`config.mk`:
```
export PLATFORM = ihp-sg13g2
export DESIGN_NAME = fifo_rd_arbiter
export DESIGN_NICKNAME = d
export VERILOG_FILES = /design/src/rtl/fifo_rd_arbiter.sv
export SDC_FILE = /design/constraint.sdc
export NUM_CORES = 1
export LEC_CHECK = 0
export BUFFER_PORTS_ARGS = -buffer_cell sg13g2_buf_2
export CORE_MARGIN = 35
export CORE_UTILIZATION = 46
export CTS_CLUSTER_DIAMETER = 80
export CTS_CLUSTER_SIZE = 4
export DETAILED_ROUTE_END_ITERATION = 16
export GPL_ROUTABILITY_DRIVEN = 0
export PLACE_DENSITY = 0.79
export SLEW_MARGIN = 20
export SYNTH_ARGS = -nofsm -noshare
export SYNTH_HDL_FRONTEND = slang
export SYNTH_SLANG_ARGS = --single-unit
export TNS_END_PERCENT = 100
```
`constraint.sdc`:
```
create_clock -name rclk -period 1 [get_ports rclk]
set_input_delay 0.2 -clock rclk [delete_from_list [all_inputs] [get_ports rclk]]
set_output_delay 0.2 -clock rclk [all_outputs]
set_load 0.05 [all_outputs]
```
`src/rtl/fifo_rd_arbiter.sv`:
```
// Read-side round-robin, burst-limited scheduler for the async FIFO.
// Pops are returned one cycle later, tagged with the owning requester ID.
module fifo_rd_arbiter #(
  parameter int N_REQ  = 4,
  parameter int BURST  = 4,
  parameter int DATA_W = 8,
  parameter int ID_W   = $clog2(N_REQ)
) (
  input  logic              rclk,
  input  logic              rrst_n,
  input  logic [N_REQ-1:0]  req,
  input  logic              rempty,
  input  logic [DATA_W-1:0] rdata,
  output logic              rinc,
  output logic [N_REQ-1:0]  gnt,
  output logic              out_valid,
  output logic [DATA_W-1:0] out_data,
  output logic [ID_W-1:0]   out_id,
  output logic              busy
);

  localparam int BC_W = $clog2(BURST) + 1;
  localparam logic [BC_W-1:0] BC_LAST = BC_W'(BURST - 1);
  localparam logic [ID_W-1:0] LP_RST = ID_W'(N_REQ - 1);

  typedef enum logic {
    IDLE,
    XFER
  } state_t;

  state_t state, state_n;

  logic [N_REQ-1:0] gnt_n;
  logic [ID_W-1:0]  lp, lp_n;
  logic [ID_W-1:0]  pick, cid;
  logic [BC_W-1:0]  bc, bc_n;
  logic             found;
  logic             last_pop;
  int               cand;

  // Search starts just past the last winner so it gets lowest priority.
  always_comb begin
    pick  = '0;
    found = 1'b0;
    cand  = 0;
    cid   = '0;
    for (int k = 1; k <= N_REQ; k++) begin
      cand = (int'(lp) + k) % N_REQ;
      cid  = ID_W'(cand);
      if (!found && req[cid]) begin
        found = 1'b1;
        pick  = cid;
      end
    end
  end

  assign last_pop = (bc == BC_LAST);

  always_comb begin
    state_n = state;
    gnt_n   = gnt;
    lp_n    = lp;
    bc_n    = bc;
    rinc    = 1'b0;
    unique case (state)
      IDLE: begin
        gnt_n = '0;
        if (found && !rempty) begin
          state_n = XFER;
          gnt_n   = N_REQ'(1) << pick;
          lp_n    = pick;
          bc_n    = '0;
        end
      end
      XFER: begin
        rinc = req[lp] & ~rempty;
        if (!req[lp]) begin
          state_n = IDLE;
          gnt_n   = '0;
        end else if (rinc) begin
          bc_n = bc + BC_W'(1);
          if (last_pop) begin
            state_n = IDLE;
            gnt_n   = '0;
          end
        end
      end
      default: begin
        state_n = IDLE;
        gnt_n   = '0;
      end
    endcase
  end

  always_ff @(posedge rclk or negedge rrst_n) begin
    if (!rrst_n) begin
      state     <= IDLE;
      gnt       <= '0;
      lp        <= LP_RST;
      bc        <= '0;
      out_valid <= 1'b0;
      out_data  <= '0;
      out_id    <= '0;
    end else begin
      state     <= state_n;
      gnt       <= gnt_n;
      lp        <= lp_n;
      bc        <= bc_n;
      out_valid <= rinc;
      if (rinc) begin
        out_data <= rdata;
        out_id   <= lp;
      end
    end
  end

  assign busy = (state == XFER);

  a_no_underflow: assert property (
    @(posedge rclk) disable iff (!rrst_n) !(rinc && rempty));

  a_gnt_onehot: assert property (
    @(posedge rclk) disable iff (!rrst_n) $onehot0(gnt));

endmodule

```
After elaboration in Yosys (flattened, before gate mapping)
Index checks and enable logic that the tools add are counted.
W data, S select, Z words.
{ "word_totals": {"regBits": 21, "inputBits": 15, "out_inout_bits": 17, "word_cells": 71} }
{ "classes": {"addsub": 5, "n_lt_le_gt_ge": 5, "eq_ne": 6, "shifts": 1, "mux": 33, "bitwise_logic": 3, "reduce_logical": 11} }
{ "op_table": {"columns": ["cell", "count"], "rows": [
  ["$mux W4", 4],
  ["$lt A2 B3 Y1 const B", 5],
  ["$mux W1", 14],
  ["$bmux W1 S2", 5],
  ["$mux W3", 3],
  ["$mux W2", 4],
  ["$pmux W4 S2", 1],
  ["$pmux W3 S2", 1],
  ["$add A2 B1 Y2 const B", 2],
  ["$add A2 B2 Y2 const B", 2],
  ["$logic_and A1 B1 Y1", 4],
  ["$logic_not A1 Y1", 4],
  ["$ne A2 B1 Y1 const B", 2],
  ["$reduce_and A2 Y1", 2],
  ["$shl A1 B2 Y4 const A", 1],
  ["$add A3 B1 Y3 const B", 1],
  ["$eq A3 B2 Y1 const B", 1],
  ["$ne A3 B2 Y1 const B", 1],
  ["$ne A3 B3 Y1 const B", 1],
  ["$reduce_and A3 Y1", 1],
  ["$ne A2 B2 Y1 const B", 1],
  ["$not A1 Y1", 2],
  ["$pmux W1 S2", 1],
  ["$and A1 B1 Y1", 1]
]} }

Longest topological paths before layout
Gate-level depths: netlist of the first run.
{ "depth": {"depth_word": 16, "depth_mapped": 5, "ltp_nobuf": 5} }

Least setup slack after synthesis of the first run
Ideal clock, no wire load.
{ "synth_path": {"path_type": "register to register", "from": "register state (netlist: busy)", "to": "register out_data[0]", "setup_time_ns": 0.123, "arrival_time_ns": 0.914, "t_required_ns": 0.877, "slack_ns": -0.037, "path_stages_with_launch": 5, "n_path_buf": 0, "synth_period_minus_slack_ns": 1.037, "cell_sequence": "dfrbpq_1 -> nor2b_2 -> nand2_2 -> inv_8 -> mux2_1"} }
{ "synth_via": {"elab_chain_cells": 1} }
{ "synth_rtl": {"columns": ["element", "line_no", "rtl"], "rows": [
  ["from (decl)", "31", "state_t state, state_n;"],
  ["from (signal assigned)", "105", "state <= state_n;"],
  ["$mux W1", "65", "unique case (state)"],
  ["via rinc", "14", "output logic rinc,"],
  ["to (signal assigned)", "111", "out_data <= rdata;"],
  ["to (decl)", "17", "output logic [DATA_W-1:0] out_data,"]
]} }
The timed path passes the listed nets, and every way through them passes these cells.
A chain may end at the register's enable or synchronous reset.

Worst setup path after layout of the first run
{ "layout_path": {"from": "register lp[0]", "to": "register out_data[7]"} }
{ "layout_via": {"elab_chain_cells": 4} }
{ "layout_rtl": {"columns": ["element", "line_no", "rtl"], "rows": [
  ["from (decl)", "34", "logic [ID_W-1:0] lp, lp_n;"],
  ["from (signal assigned)", "107", "lp <= lp_n;"],
  ["$bmux W1 S2", "76", "rinc = req[lp] & ~rempty;"],
  ["$mux W1 (implied by the code)", "76", null],
  ["$and A1 B1 Y1", "76", null],
  ["$mux W1", "65", null]
]} }
Every way passes these cells. The select of a mux whose other input is x is not followed.

==> PnR_summary.wiki, run 1 <==
{| class="wikitable"
! Metric !! Value
|-
| Run status || finished with violations
|-
| Violated checks || negative setup slack
|-
| Routed Metal4 length || around 66 um
|-
| Pre-CTS setup slack || -38.3 ps
|-
| Post-synthesis sequential area ratio || 0.565
|-
| Commonest non-fill, non-tap cell in the layout || sg13g2_buf_2
|-
| Clock latency on the worst-skew pair || 190 ps
|-
| Via/cell ratio || 6.03
|-
| Number of detailed-route iterations in the first pass || 4
|-
| Final design instance area without fill || between 2000 and 2500 um2
|-
| CTS tree || built
|-
| Die area || 17700 um2
|-
| Wirelength per Cell || 28.2 um
|-
| Min-Delay Path Depth || 2
|-
| Highest-count cells in the layout ignoring fill and taps || sg13g2_buf_2 (38), sg13g2_dfrbpq_1 (18), sg13g2_buf_1 (14)
|-
| Startpoint type of the worst setup path || flop
|-
| Mux contribution to synthesized area || 0.111
|-
| Power, Total || 3.53 mW
|-
| Setup crit end kind || flop
|-
| Vertical die dimension || 133 um
|-
| Count of standard-cell rows || 15
|-
| Cell leakage power || 88.7 nW
|-
| Number of sinks handled by clock tree synthesis || 21
|-
| Largest buffer count on any clock path || 2
|-
| DPL Wire Length || 3410 um
|-
| Worst endpoint data arrival time || 1150 ps
|-
| Worst supply voltage drop on vdd || about 0.0065 V
|-
| Average cell area after synthesis || 19.6 um2
|-
| Count of endpoints failing setup in the final report || 10
|-
| Final Max Slew Viols || 0
|-
| Syn Inst Count || 93
|-
| Peak Freq || 944 MHz
|-
| DRC Markers || 0
|-
| CP max stage delay || 220 ps
|-
| Via count of the first global-routing pass || 941
|-
| Detailed-routing wirelength on Metal2 || 2200 um
|-
| Setup slack on the worst flop-to-flop path || -60 ps
|-
| Antenna cell count || 0
|-
| CP Cell Sequence || mux4_1, nand2_2, inv_8, buf_2, buf_8, buf_8, mux2_1
|-
| Floorplan core area || roughly 3500 um2
|-
| Maximum net fanout on the critical path || 4
|-
| Max-cap violations || 0
|-
| Cell with the largest stage delay on the worst path || sg13g2_mux4_1
|-
| Share of final-layout standard cells stronger than drive strength 1 || 0.327
|-
| Start-to-end type of the worst setup path || flop to flop
|-
| Post-route minimum period || 1060 ps
|-
| Hold violation total from the final report || 0
|-
| Fin nets || between 150 and 200
|-
| Count of pins on the block boundary || 32
|-
| Number of warnings reported in the yosys synthesis log || 1
|-
| Count of distinct cell types in the synthesized netlist || 26
|-
| Hold Worst Slack || 188 ps
|-
| Dominant combinational cell family by area after synthesis || simple AND/OR/NAND/NOR gates
|-
| Yosys top cell area share || 0.565
|-
| Remaining global-route overflow || 0
|-
| Required time of the critical path || roughly 1100 ps
|-
| Count of vias placed by the detailed router || 904
|-
| Number of cells on the worst reg-to-reg path || 7
|-
| Die outline width || 133 um
|-
| Share of the clock period used by the worst path || 1.06
|-
| Tapcell Cnt || 0
|-
| CTS Hold Buffers Added || 0
|-
| Violation count after the first detailed-routing iteration || between 40 and 50
|-
| Sum of Metal3 wire segment lengths after detailed routing || 1970 um
|-
| Total power density per cell area || 1470 nW/um2
|-
| Max-slew headroom || 0.899
|-
| Level count of the clock H-tree || 2
|-
| Filler cell count || 170
|-
| Total wire length || 4240 um
|-
| Setup repair after global routing missed its margin || yes
|-
| Clock root buffer || sg13g2_buf_2
|-
| Multi-input gate area || about 730 um2
|-
| Beginning of the worst register-to-register path || lp[0]$_DFFE_PN1P_
|-
| Combined flip-flop and latch cell area || 1030 um2
|-
| Number of standard cells in the final layout excluding fillers || 150
|-
| Library cell with the largest summed area after synthesis || sg13g2_dfrbpq_1
|-
| Terminus of the critical flop-to-flop path || out_data[7]$_DFFE_PN0P_
|-
| Startpoint of the worst hold path || rdata[3]
|-
| Number of nets in the synthesized netlist || ~110
|-
| Final setup margin || -59.9 ps
|-
| Utilization after layout || 0.681
|-
| Final-layout setup total negative slack || -496 ps
|-
| Synth area leaders || sg13g2_dfrbpq_1 (57%), sg13g2_mux2_1 (9.0%), sg13g2_o21ai_1 (6.5%), sg13g2_nand3_1 (3.5%), sg13g2_mux4_1 (2.1%)
|-
| Endpoint of the worst hold path || out_data[3]$_DFFE_PN0P_
|-
| Wire length of the first global-routing pass || 6180 um
|-
| Placed cells || 139
|-
| Number of routed nets with antenna violations || 0
|-
| Basic-gate share of the synthesized area counting and, or, nand and nor cells || 0.165
|-
| Area post-placement || 2230 um2
|-
| Post-Route Skew || 2.19 ps
|-
| Pins over their fanout limit || 0
|-
| Clock transition time at the flip-flop clock pins of the worst setup and hold paths || 60 ps
|-
| Initial core utilization || 0.514
|-
| Clock buffer count from CTS || 5
|-
| Global Route Usage Sum || 0.0324
|-
| Initial antenna violation count || 0
|-
| Critical path's most frequent cell || sg13g2_buf_8
|-
| Synthesized-area fraction occupied by ao, oa, aoi and oai cells || 0.125
|-
| Quantity of I/O buffers inserted on ports || 31
|-
| Tightest Hold Check Type || input pin to flop
|-
| Area overhead of the layout relative to synthesis || 32.3%
|-
| Actual slew at the worst max-slew pin || about 250 ps
|-
| Pin count of the biggest net entering global routing || 9
|-
| Xor and xnor area share after synthesis || 0
|-
| Post-synth design cell area || 1820 um2
|-
| FF+latch count, synth || 21
|-
| Origin of the worst setup path || lp[0]$_DFFE_PN1P_
|}
==> logic make-up after synthesis <==
group                  after synthesis
flip-flops                          21
multiplexers                        10
AO/OA/AOI/OAI                       23
AND/OR/NAND/NOR                     31
buffers and inverters                8
==> area by class of cell <==
| cell class | instances | share of cell area |
|---|---|---|
| clock buffer | 5 | 0.0188 |
| clock inverter | 3 | 0.00678 |
| inverter | 6 | 0.0188 |
| multi-input combinational | 64 | 0.302 |
| sequential | 21 | 0.430 |
| timing repair buffer | 51 | 0.224 |
==> synth_stat cells <==
library cell / instances
sg13g2_nand2_1: 4
sg13g2_mux4_1: 1
sg13g2_nand3_1: 7
sg13g2_nand2b_1: 2
sg13g2_and2_1: 3
sg13g2_and4_1: 1
sg13g2_inv_8: 1
sg13g2_nand2b_2: 1
sg13g2_nor2_1: 2
sg13g2_a21o_1: 2
sg13g2_nor2b_2: 1
sg13g2_a221oi_1: 1
sg13g2_dfrbpq_1: 21
sg13g2_nor2b_1: 2
sg13g2_buf_2: 2
sg13g2_nand3b_1: 1
sg13g2_nand2_2: 1
sg13g2_nor3_1: 2
sg13g2_nor4_1: 1
sg13g2_a21oi_1: 4
sg13g2_or2_1: 1
sg13g2_a22oi_1: 3
sg13g2_inv_1: 5
sg13g2_o21ai_1: 13
sg13g2_or3_1: 2
sg13g2_mux2_1: 9
==> where the power goes <==
group          switching, mW  internal, mW  total [mW]
logic                  0.872         0.610        1.48
registers              0.152          1.60        1.75
clock network          0.184         0.109       0.293
total                   1.21          2.32        3.53
==> state kept, by name, indices dropped and copies added, names as in the netlist <==
name / cells
out_id: 2
bc: 3
out_valid: 1
gnt: 4
out_data: 8
lp: 2
busy: 1
==> critical path: cells and delay by family (launching register included) <==
kind / cells / cell delay [ps]
DFF: 1 / 200
and+or+nand+nor: 1 / 110
buffers and inverters: 4 / 260
muxes: 2 / 380
==> worst max path at each step <==
stage,depth (start not counted),slack (ps),to
finish,7,-60,out_data[7]$_DFFE_PN0P_
global route,4,-120,rinc
CTS,4,-70,rinc
detailed placement,5,-40,gnt[3]$_DFFE_PN0P_
global placement,5,3,gnt[3]$_DFFE_PN0P_
floorplan,4,0.4,out_data[0]$_DFFE_PN0P_
==> layer usage <==
metal   vias to the layer above  part of all wire  GRT usage
Metal3                       20              0.46     0.0570
Metal5                        -            0.0019          0
Metal1                      463                 -          -
Metal4                        2             0.016          0
Metal2                      419              0.52     0.0743
==> what timing repair did <==
item | CTS | global route
pin swaps | 0 | 1
resized for setup | 4 | 2
cloned | 0 | 0
setup endpoints to repair | 4 | 13
setup buffers | 2 | 1
Note: power is estimated with default switching activity, not from simulation.
==> inputs of run 2 (changes only) <==
GPL_TIMING_DRIVEN = 1   (was default)
RECOVER_POWER = 50   (was default)
==> run 2 against run 1 <==
Compared with the run above:
- the flow still finishes with violations (negative setup slack)
- setup slack worse by 0.73 ps
- sequential share of layout area up 0.16 points
- core utilization is 0.26 points lower
- via count decreased by 0.55%
- critical path depth unchanged
- final cell count did not move
- worst hold slack is essentially flat
- sequential power hardly changed
- wire length is 0.19% lower
- power is 0.23% lower
- critical path type unchanged
==> PnR_summary.wiki, run 2 (same netlist as run 1, synthesis figures left out) <==
{| class="wikitable"
! Metric !! Value
|-
| Clock buffer count from CTS || 5 (unchanged)
|-
| Remaining global-route overflow || 0 (unchanged)
|-
| Die outline width || 133 um (unchanged)
|-
| Tightest Hold Check Type || input pin to flop
|-
| Max-cap violations || 0 (unchanged)
|-
| Filler cell count || 173 (+1.8%)
|-
| Die area || 17700 um2 (unchanged)
|-
| Floorplan core area || 3540 um2 (unchanged)
|-
| Tapcell Cnt || 0 (unchanged)
|-
| Wire length of the first global-routing pass || 6180 um (unchanged)
|-
| Setup crit end kind || flop
|-
| Vertical die dimension || 133 um (unchanged)
|-
| Total power density per cell area || 1470 nW/um2 (+0.15%)
|-
| Startpoint of the worst hold path || rdata[3]
|-
| Utilization after layout || 0.678 (-0.00256)
|-
| Quantity of I/O buffers inserted on ports || 31 (unchanged)
|-
| Wirelength per Cell || 28.2 um (-0.19%)
|-
| CTS tree || built
|-
| Hold violation total from the final report || 0 (unchanged)
|-
| Post-Route Skew || 1.95 ps (-0.237 ps)
|-
| Max-slew headroom || 0.899 (unchanged)
|-
| Largest buffer count on any clock path || 2 (unchanged)
|-
| Antenna cell count || 0 (unchanged)
|-
| Share of the clock period used by the worst path || 1.06 (about the same)
|-
| Count of standard-cell rows || 15 (unchanged)
|-
| Start-to-end type of the worst setup path || flop to flop
|-
| Multi-input gate area || 728 um2 (unchanged)
|-
| Global Route Usage Sum || 0.0324 (unchanged)
|-
| Area overhead of the layout relative to synthesis || 31.8%
|-
| Setup repair after global routing missed its margin || yes
|-
| Commonest non-fill, non-tap cell in the layout || sg13g2_buf_2
|-
| Number of routed nets with antenna violations || 0 (unchanged)
|-
| Run status || finished with violations
|-
| Fin nets || 164 (unchanged)
|-
| CP Cell Sequence || mux4_1, nand2_2, inv_8, buf_2, buf_8, buf_8, mux2_1
|-
| Via count of the first global-routing pass || 941 (unchanged)
|-
| DPL Wire Length || 3410 um (unchanged)
|-
| Initial antenna violation count || 0 (unchanged)
|-
| Register with the highest flop count || out_data
|-
| Number of flip-flops in the largest register || 8 (unchanged)
|-
| CP max stage delay || 220 ps (about the same)
|-
| Share of final-layout standard cells stronger than drive strength 1 || 0.293 (-0.0333)
|-
| Final setup margin || -60.6 ps (-0.729 ps)
|-
| Pins over their fanout limit || 0 (unchanged)
|-
| Actual slew at the worst max-slew pin || 253 ps (unchanged)
|-
| Origin of the worst setup path || lp[0]$_DFFE_PN1P_
|-
| Count of vias placed by the detailed router || 899 (-0.55%)
|-
| Via/cell ratio || 5.99 (-0.55%)
|-
| Clock root buffer || sg13g2_buf_2
|-
| Number of detailed-route iterations in the first pass || 4 (unchanged)
|-
| Violation count after the first detailed-routing iteration || 46 (unchanged)
|-
| Peak Freq || 943 MHz (about the same)
|-
| Startpoint type of the worst setup path || flop
|-
| Highest-count cells in the layout ignoring fill and taps || sg13g2_buf_2 (33), sg13g2_buf_1 (19), sg13g2_dfrbpq_1 (18)
|-
| Clock latency on the worst-skew pair || 190 ps (about the same)
|-
| Pre-CTS setup slack || -38.3 ps (unchanged)
|-
| Post-route minimum period || 1060 ps (+0.729 ps)
|-
| Number of sinks handled by clock tree synthesis || 21 (unchanged)
|-
| Count of pins on the block boundary || 32 (unchanged)
|-
| Beginning of the worst register-to-register path || lp[0]$_DFFE_PN1P_
|-
| DRC Markers || 0 (unchanged)
|-
| Worst endpoint data arrival time || 1150 ps (about the same)
|-
| Critical path's most frequent cell || sg13g2_buf_8
|-
| Final Max Slew Viols || 0 (unchanged)
|-
| Required time of the critical path || 1090 ps (about the same)
|-
| Initial core utilization || 0.514 (unchanged)
|-
| Level count of the clock H-tree || 2 (unchanged)
|-
| Maximum net fanout on the critical path || 4 (unchanged)
|-
| Clock transition time at the flip-flop clock pins of the worst setup and hold paths || 60 ps (about the same)
|-
| Power, Total || 3.52 mW (-0.23%)
|-
| Pin count of the biggest net entering global routing || 9 (unchanged)
|-
| Total wire length || 4230 um (-0.19%)
|-
| Cell leakage power || 88.4 nW (-0.42%)
|-
| Cell with the largest stage delay on the worst path || sg13g2_mux4_1
|-
| Violated checks || negative setup slack
|-
| Worst supply voltage drop on vdd || 0.00568 V (-13%)
|-
| Largest registers || out_data x8, gnt x4, bc x3
|-
| Combined flip-flop and latch cell area || 1030 um2 (unchanged)
|-
| Count of endpoints failing setup in the final report || 10 (unchanged)
|}
run 2: worst max-delay path, delay by kind of cell, from the launching register on:
kind / cells / cell delay, ps
AND/OR/NAND/NOR: 1 / 110
flip-flops: 1 / 200
multiplexers: 2 / 370
buffers and inverters: 4 / 260
run 2: stage by stage:
stage,area (um2),TNS [ps],instances,hold WS (ps)
floorplan,1820,0,93,289
detailed placement,2230,-132,139,283
global placement,2230,0,139,274
finish,2400,-507,150,188
CTS,2360,-309,149,180
global route,2400,-983,150,154
run 2: final timing paths:
check,to,slack (ps),cells after the start
hold reg to reg,gnt[0]$_DFFE_PN0P_,300,2
setup reg to reg,out_data[7]$_DFFE_PN0P_,-60,7
min in group asynchronous,out_data[3]$_DFFE_PN0P_,360,1
max in group asynchronous,out_data[5]$_DFFE_PN0P_,370,2
hold / removal,out_data[3]$_DFFE_PN0P_,190,2
setup / recovery,out_data[7]$_DFFE_PN0P_,-60,7
run 2: repair_timing:
| item | 4_1_cts | 5_1_grt |
|---|---|---|
| resized for setup | 4 | 2 |
| pin swaps | 0 | 1 |
| endpoints found under the setup margin | 4 | 13 |
| hold buffers | 0 | 0 |
| setup buffers | 2 | 1 |
run 2: cell type report:
cell class                      instances  area share
Sequential cell                        21       0.431
Multi-Input combinational cell         64       0.303
Timing Repair Buffer                   51       0.221
Clock buffer                            5      0.0189
Inverter                                6      0.0189
Clock inverter                          3     0.00681
run 2: layer usage:
metal | global-route usage | share of wire | vias up | wire [um]
Metal1 | - | - | 463 | -
Metal2 | 0.0743 | 0.52 | 414 | 2200
Metal3 | 0.0570 | 0.46 | 20 | 1960
Metal4 | 0 | 0.016 | 2 | 66
Metal5 | 0 | 0.0019 | - | 8
run 2: power breakdown:
| part | internal [mW] | switching (mW) |
|---|---|---|
| registers | 1.60 | 0.152 |
| logic | 0.602 | 0.872 |
| clock network | 0.109 | 0.184 |
==> inputs of run 3 (changes only) <==
clock period = 0.9 ns   (was 1 ns; I/O delays follow)
==> run 3 against run 2 <==
Compared with the run above:
- the flow still finishes with violations (negative setup slack)
- worst hold slack lost 15 ps
- core utilization is 0.92 points higher
- setup slack worse by 57 ps
- sequential share of layout area shrank 0.58 points
- highest routed layer unchanged
- register-to-register slack lost 50 ps
- wire length grew 2.1%
- final cell count rose by 6.0%
==> PnR_summary.wiki, run 3 (same netlist as run 1, synthesis figures left out) <==
{| class="wikitable"
! Metric !! Value
|-
| Initial antenna violation count || 0 (unchanged)
|-
| Quantity of I/O buffers inserted on ports || 31 (unchanged)
|-
| Antenna cell count || 0 (unchanged)
|-
| Count of pins on the block boundary || 32 (unchanged)
|-
| Clock network fraction of design power || 0.083 (about the same)
|-
| Min-Delay Path Depth || 2 (unchanged)
|-
| Wire length of the first global-routing pass || 6200 um (+0.36%)
|-
| Max-slew headroom || 0.888 (-0.0107)
|-
| Register with the highest flop count || out_data
|-
| Count of vias placed by the detailed router || 949 (+5.6%)
|-
| Setup repair after global routing missed its margin || yes
|-
| Number of detailed-route iterations in the first pass || 4 (unchanged)
|-
| Internal power || 2.56 mW (+11%)
|-
| Commonest non-fill, non-tap cell in the layout || sg13g2_buf_2
|-
| CP max stage delay || 240 ps (+20 ps)
|-
| Pins over their fanout limit || 0 (unchanged)
|-
| Utilization after layout || 0.687 (+0.00923)
|-
| Filler cell count || 180 (+4.0%)
|-
| Combined buffer and inverter count along the critical path || 2 (-2)
|-
| Startpoint of the worst hold path || rdata[7]
|-
| DPL Wire Length || 3470 um (+1.7%)
|-
| Vertical die dimension || 133 um (unchanged)
|-
| Violated checks || negative setup slack
|-
| Worst supply voltage drop on vdd || 0.00834 V (+47%)
|-
| Number of routed nets with antenna violations || 0 (unchanged)
|-
| Share of the clock period used by the worst path || 1.13
|-
| Hold Worst Slack || 173 ps (-15.5 ps)
|-
| Via/cell ratio || 5.97 (-0.41%)
|-
| Start-to-end type of the worst setup path || flop to output port
|-
| Via count of the first global-routing pass || 932 (-0.96%)
|-
| Count of standard-cell rows || 15 (unchanged)
|-
| Max-cap violations || 0 (unchanged)
|-
| Post-route minimum period || 1020 ps
|-
| Number of standard cells in the final layout excluding fillers || 159 (+6.0%)
|-
| Startpoint type of the worst setup path || flop
|-
| Number of cells on the worst reg-to-reg path || 6 (-1)
|-
| Required time of the critical path || 720 ps (-370 ps)
|-
| Share of final-layout standard cells stronger than drive strength 1 || 0.289 (-0.00403)
|-
| Clock buffer count from CTS || 5 (unchanged)
|-
| DRC Markers || 0 (unchanged)
|-
| Violation count after the first detailed-routing iteration || 58 (+26%)
|-
| Total power density per cell area || 1610 nW/um2 (+9.5%)
|-
| Floorplan core area || 3540 um2 (unchanged)
|-
| Switching pwr || 1.34 mW (+11%)
|-
| Hold violation total from the final report || 0 (unchanged)
|-
| Cell leakage power || 84.6 nW (-4.3%)
|-
| Clock latency on the worst-skew pair || 190 ps (about the same)
|-
| Level count of the clock H-tree || 2 (unchanged)
|-
| Final setup margin || -118 ps (-57.3 ps)
|-
| CTS Hold Buffers Added || 0 (unchanged)
|-
| Setup slack on the worst flop-to-flop path || -110 ps (-50 ps)
|-
| Clock transition time at the flip-flop clock pins of the worst setup and hold paths || 70 ps (about the same)
|-
| Crit-path leading delay family || multiplexers
|-
| Sequential fraction of design power || 0.498 (about the same)
|-
| Actual slew at the worst max-slew pin || 280 ps (+26.9 ps)
|-
| Tapcell Cnt || 0 (unchanged)
|-
| Pin count of the biggest net entering global routing || 9 (unchanged)
|-
| Switching fraction of total power || 0.343 (+0.000405)
|-
| Total wire length || 4320 um (+2.1%)
|-
| Final Max Slew Viols || 0 (unchanged)
|-
| Endpoint of the worst hold path || out_data[7]$_DFFE_PN0P_
|-
| Setup crit end kind || output port
|-
| Beginning of the worst register-to-register path || lp[0]$_DFFE_PN1P_
|-
| Highest-count cells in the layout ignoring fill and taps || sg13g2_buf_2 (36), sg13g2_buf_1 (26), sg13g2_dfrbpq_1 (18)
|-
| Peak Freq || between 900 and 1000 MHz
|-
| Largest buffer count on any clock path || 2 (unchanged)
|-
| Placed cells || 146 (+5.0%)
|-
| Largest registers || out_data x8, gnt x4, bc x3
|-
| Remaining global-route overflow || 0 (unchanged)
|-
| Number of flip-flops in the largest register || 8 (unchanged)
|-
| Area overhead of the layout relative to synthesis || 33.6%
|-
| Detailed-routing wirelength on Metal2 || 2270 um (+3.3%)
|-
| Count of endpoints failing setup in the final report || 18 (+8)
|-
| Wirelength per Cell || 27.1 um (-3.7%)
|-
| Global Route Usage Sum || 0.0323 (-0.000168)
|-
| Terminus of the critical flop-to-flop path || out_data[0]$_DFFE_PN0P_
|-
| Number of sinks handled by clock tree synthesis || 21 (unchanged)
|-
| Final-layout setup total negative slack || -1450 ps (-946 ps)
|-
| Die area || 17700 um2 (unchanged)
|-
| Tightest Hold Check Type || input pin to flop
|-
| Die outline width || 133 um (unchanged)
|-
| Fin nets || 173 (+5.5%)
|-
| Logic gate share of total power || 0.419 (about the same)
|-
| Cell with the largest stage delay on the worst path || sg13g2_mux4_1
|-
| Run status || finished with violations
|-
| Routed Metal4 length || 95 um (+44%)
|-
| CTS tree || built
|-
| Sum of Metal3 wire segment lengths after detailed routing || 1940 um (-1.0%)
|-
| Worst endpoint data arrival time || 840 ps (-310 ps)
|-
| CP Cell Sequence || mux4_1, nand2_2, inv_8, buf_16
|-
| Clock root buffer || sg13g2_buf_2
|-
| Post-Route Skew || 1.97 ps (+0.0227 ps)
|-
| Initial core utilization || 0.514 (unchanged)
|-
| Maximum net fanout on the critical path || 3 (-1)
|}
[run 3: cell count changes in the layout (fill, tap and decap cells not counted)]
cell	change
sg13g2_buf_16	-1
sg13g2_buf_1	+7
sg13g2_buf_2	+3
[run 3: worst max path at each step]
stage / start / to / slack, ps / depth (start not counted)
2_1_floorplan: lp[0]$_DFFE_PN1P_ / out_data[0]$_DFFE_PN0P_ / -100 / 4
3_3_place_gp: req[1] / lp[1]$_DFFE_PN1P_ / -90 / 5
3_5_place_dp: req[1] / lp[1]$_DFFE_PN1P_ / -130 / 5
4_1_cts: lp[0]$_DFFE_PN1P_ / rinc / -130 / 4
5_1_grt: lp[0]$_DFFE_PN1P_ / rinc / -170 / 4
6_report: lp[0]$_DFFE_PN1P_ / rinc / -120 / 4
[run 3: through the flow]
stage	area, um2	total power [mW]	worst slack [ps]
final	2430	3.91	-118
after global routing	2430	4.08	-173
after CTS	2420	3.93	-130
after detailed placement	2300	3.55	-133
after global placement	2300	3.50	-86.9
after floorplan	1820	2.99	-99.4
[run 3: final cells by class]
type | count | area (um2) | area share
Sequential cell | 21 | 1030 | 0.425
Clock buffer | 5 | 45.4 | 0.0187
Inverter | 6 | 45.4 | 0.0187
Timing Repair Buffer | 60 | 562 | 0.231
Multi-Input combinational cell | 64 | 728 | 0.299
Clock inverter | 3 | 16.3 | 0.00672
[run 3: repair_timing]
item                       in CTS  in global routing
setup buffers                   3                  2
resized for setup               5                  0
setup endpoints to repair      17                 18
gates cloned                    0                  0
pin swaps                       0                  0
[run 3: worst reg2reg max path: cells and delay by family, from the launching register on]
kind | cells | stage delay, ps
buffers and inverters | 3 | 210
muxes | 2 | 360
DFF | 1 | 210
and+or+nand+nor | 1 | 100
[run 3: power by group through the flow]
| stage | Sequential, mW | Combinational, mW | Clock (mW) |
|---|---|---|---|
| floorplan | 2.40 | 0.589 | 0 |
| global placement | 1.96 | 1.54 | 0 |
| detailed placement | 1.97 | 1.58 | 0 |
| CTS | 1.95 | 1.65 | 0.336 |
| global route | 1.98 | 1.74 | 0.362 |
| finish | 1.94 | 1.64 | 0.325 |
[run 3: per-layer routing]
metal | vias up | share of wire | GRT usage
Metal5 | - | 0.0028 | 0
Metal4 | 4 | 0.022 | 0
Metal3 | 27 | 0.45 | 0.0544
Metal2 | 438 | 0.53 | 0.0768
Metal1 | 480 | - | -
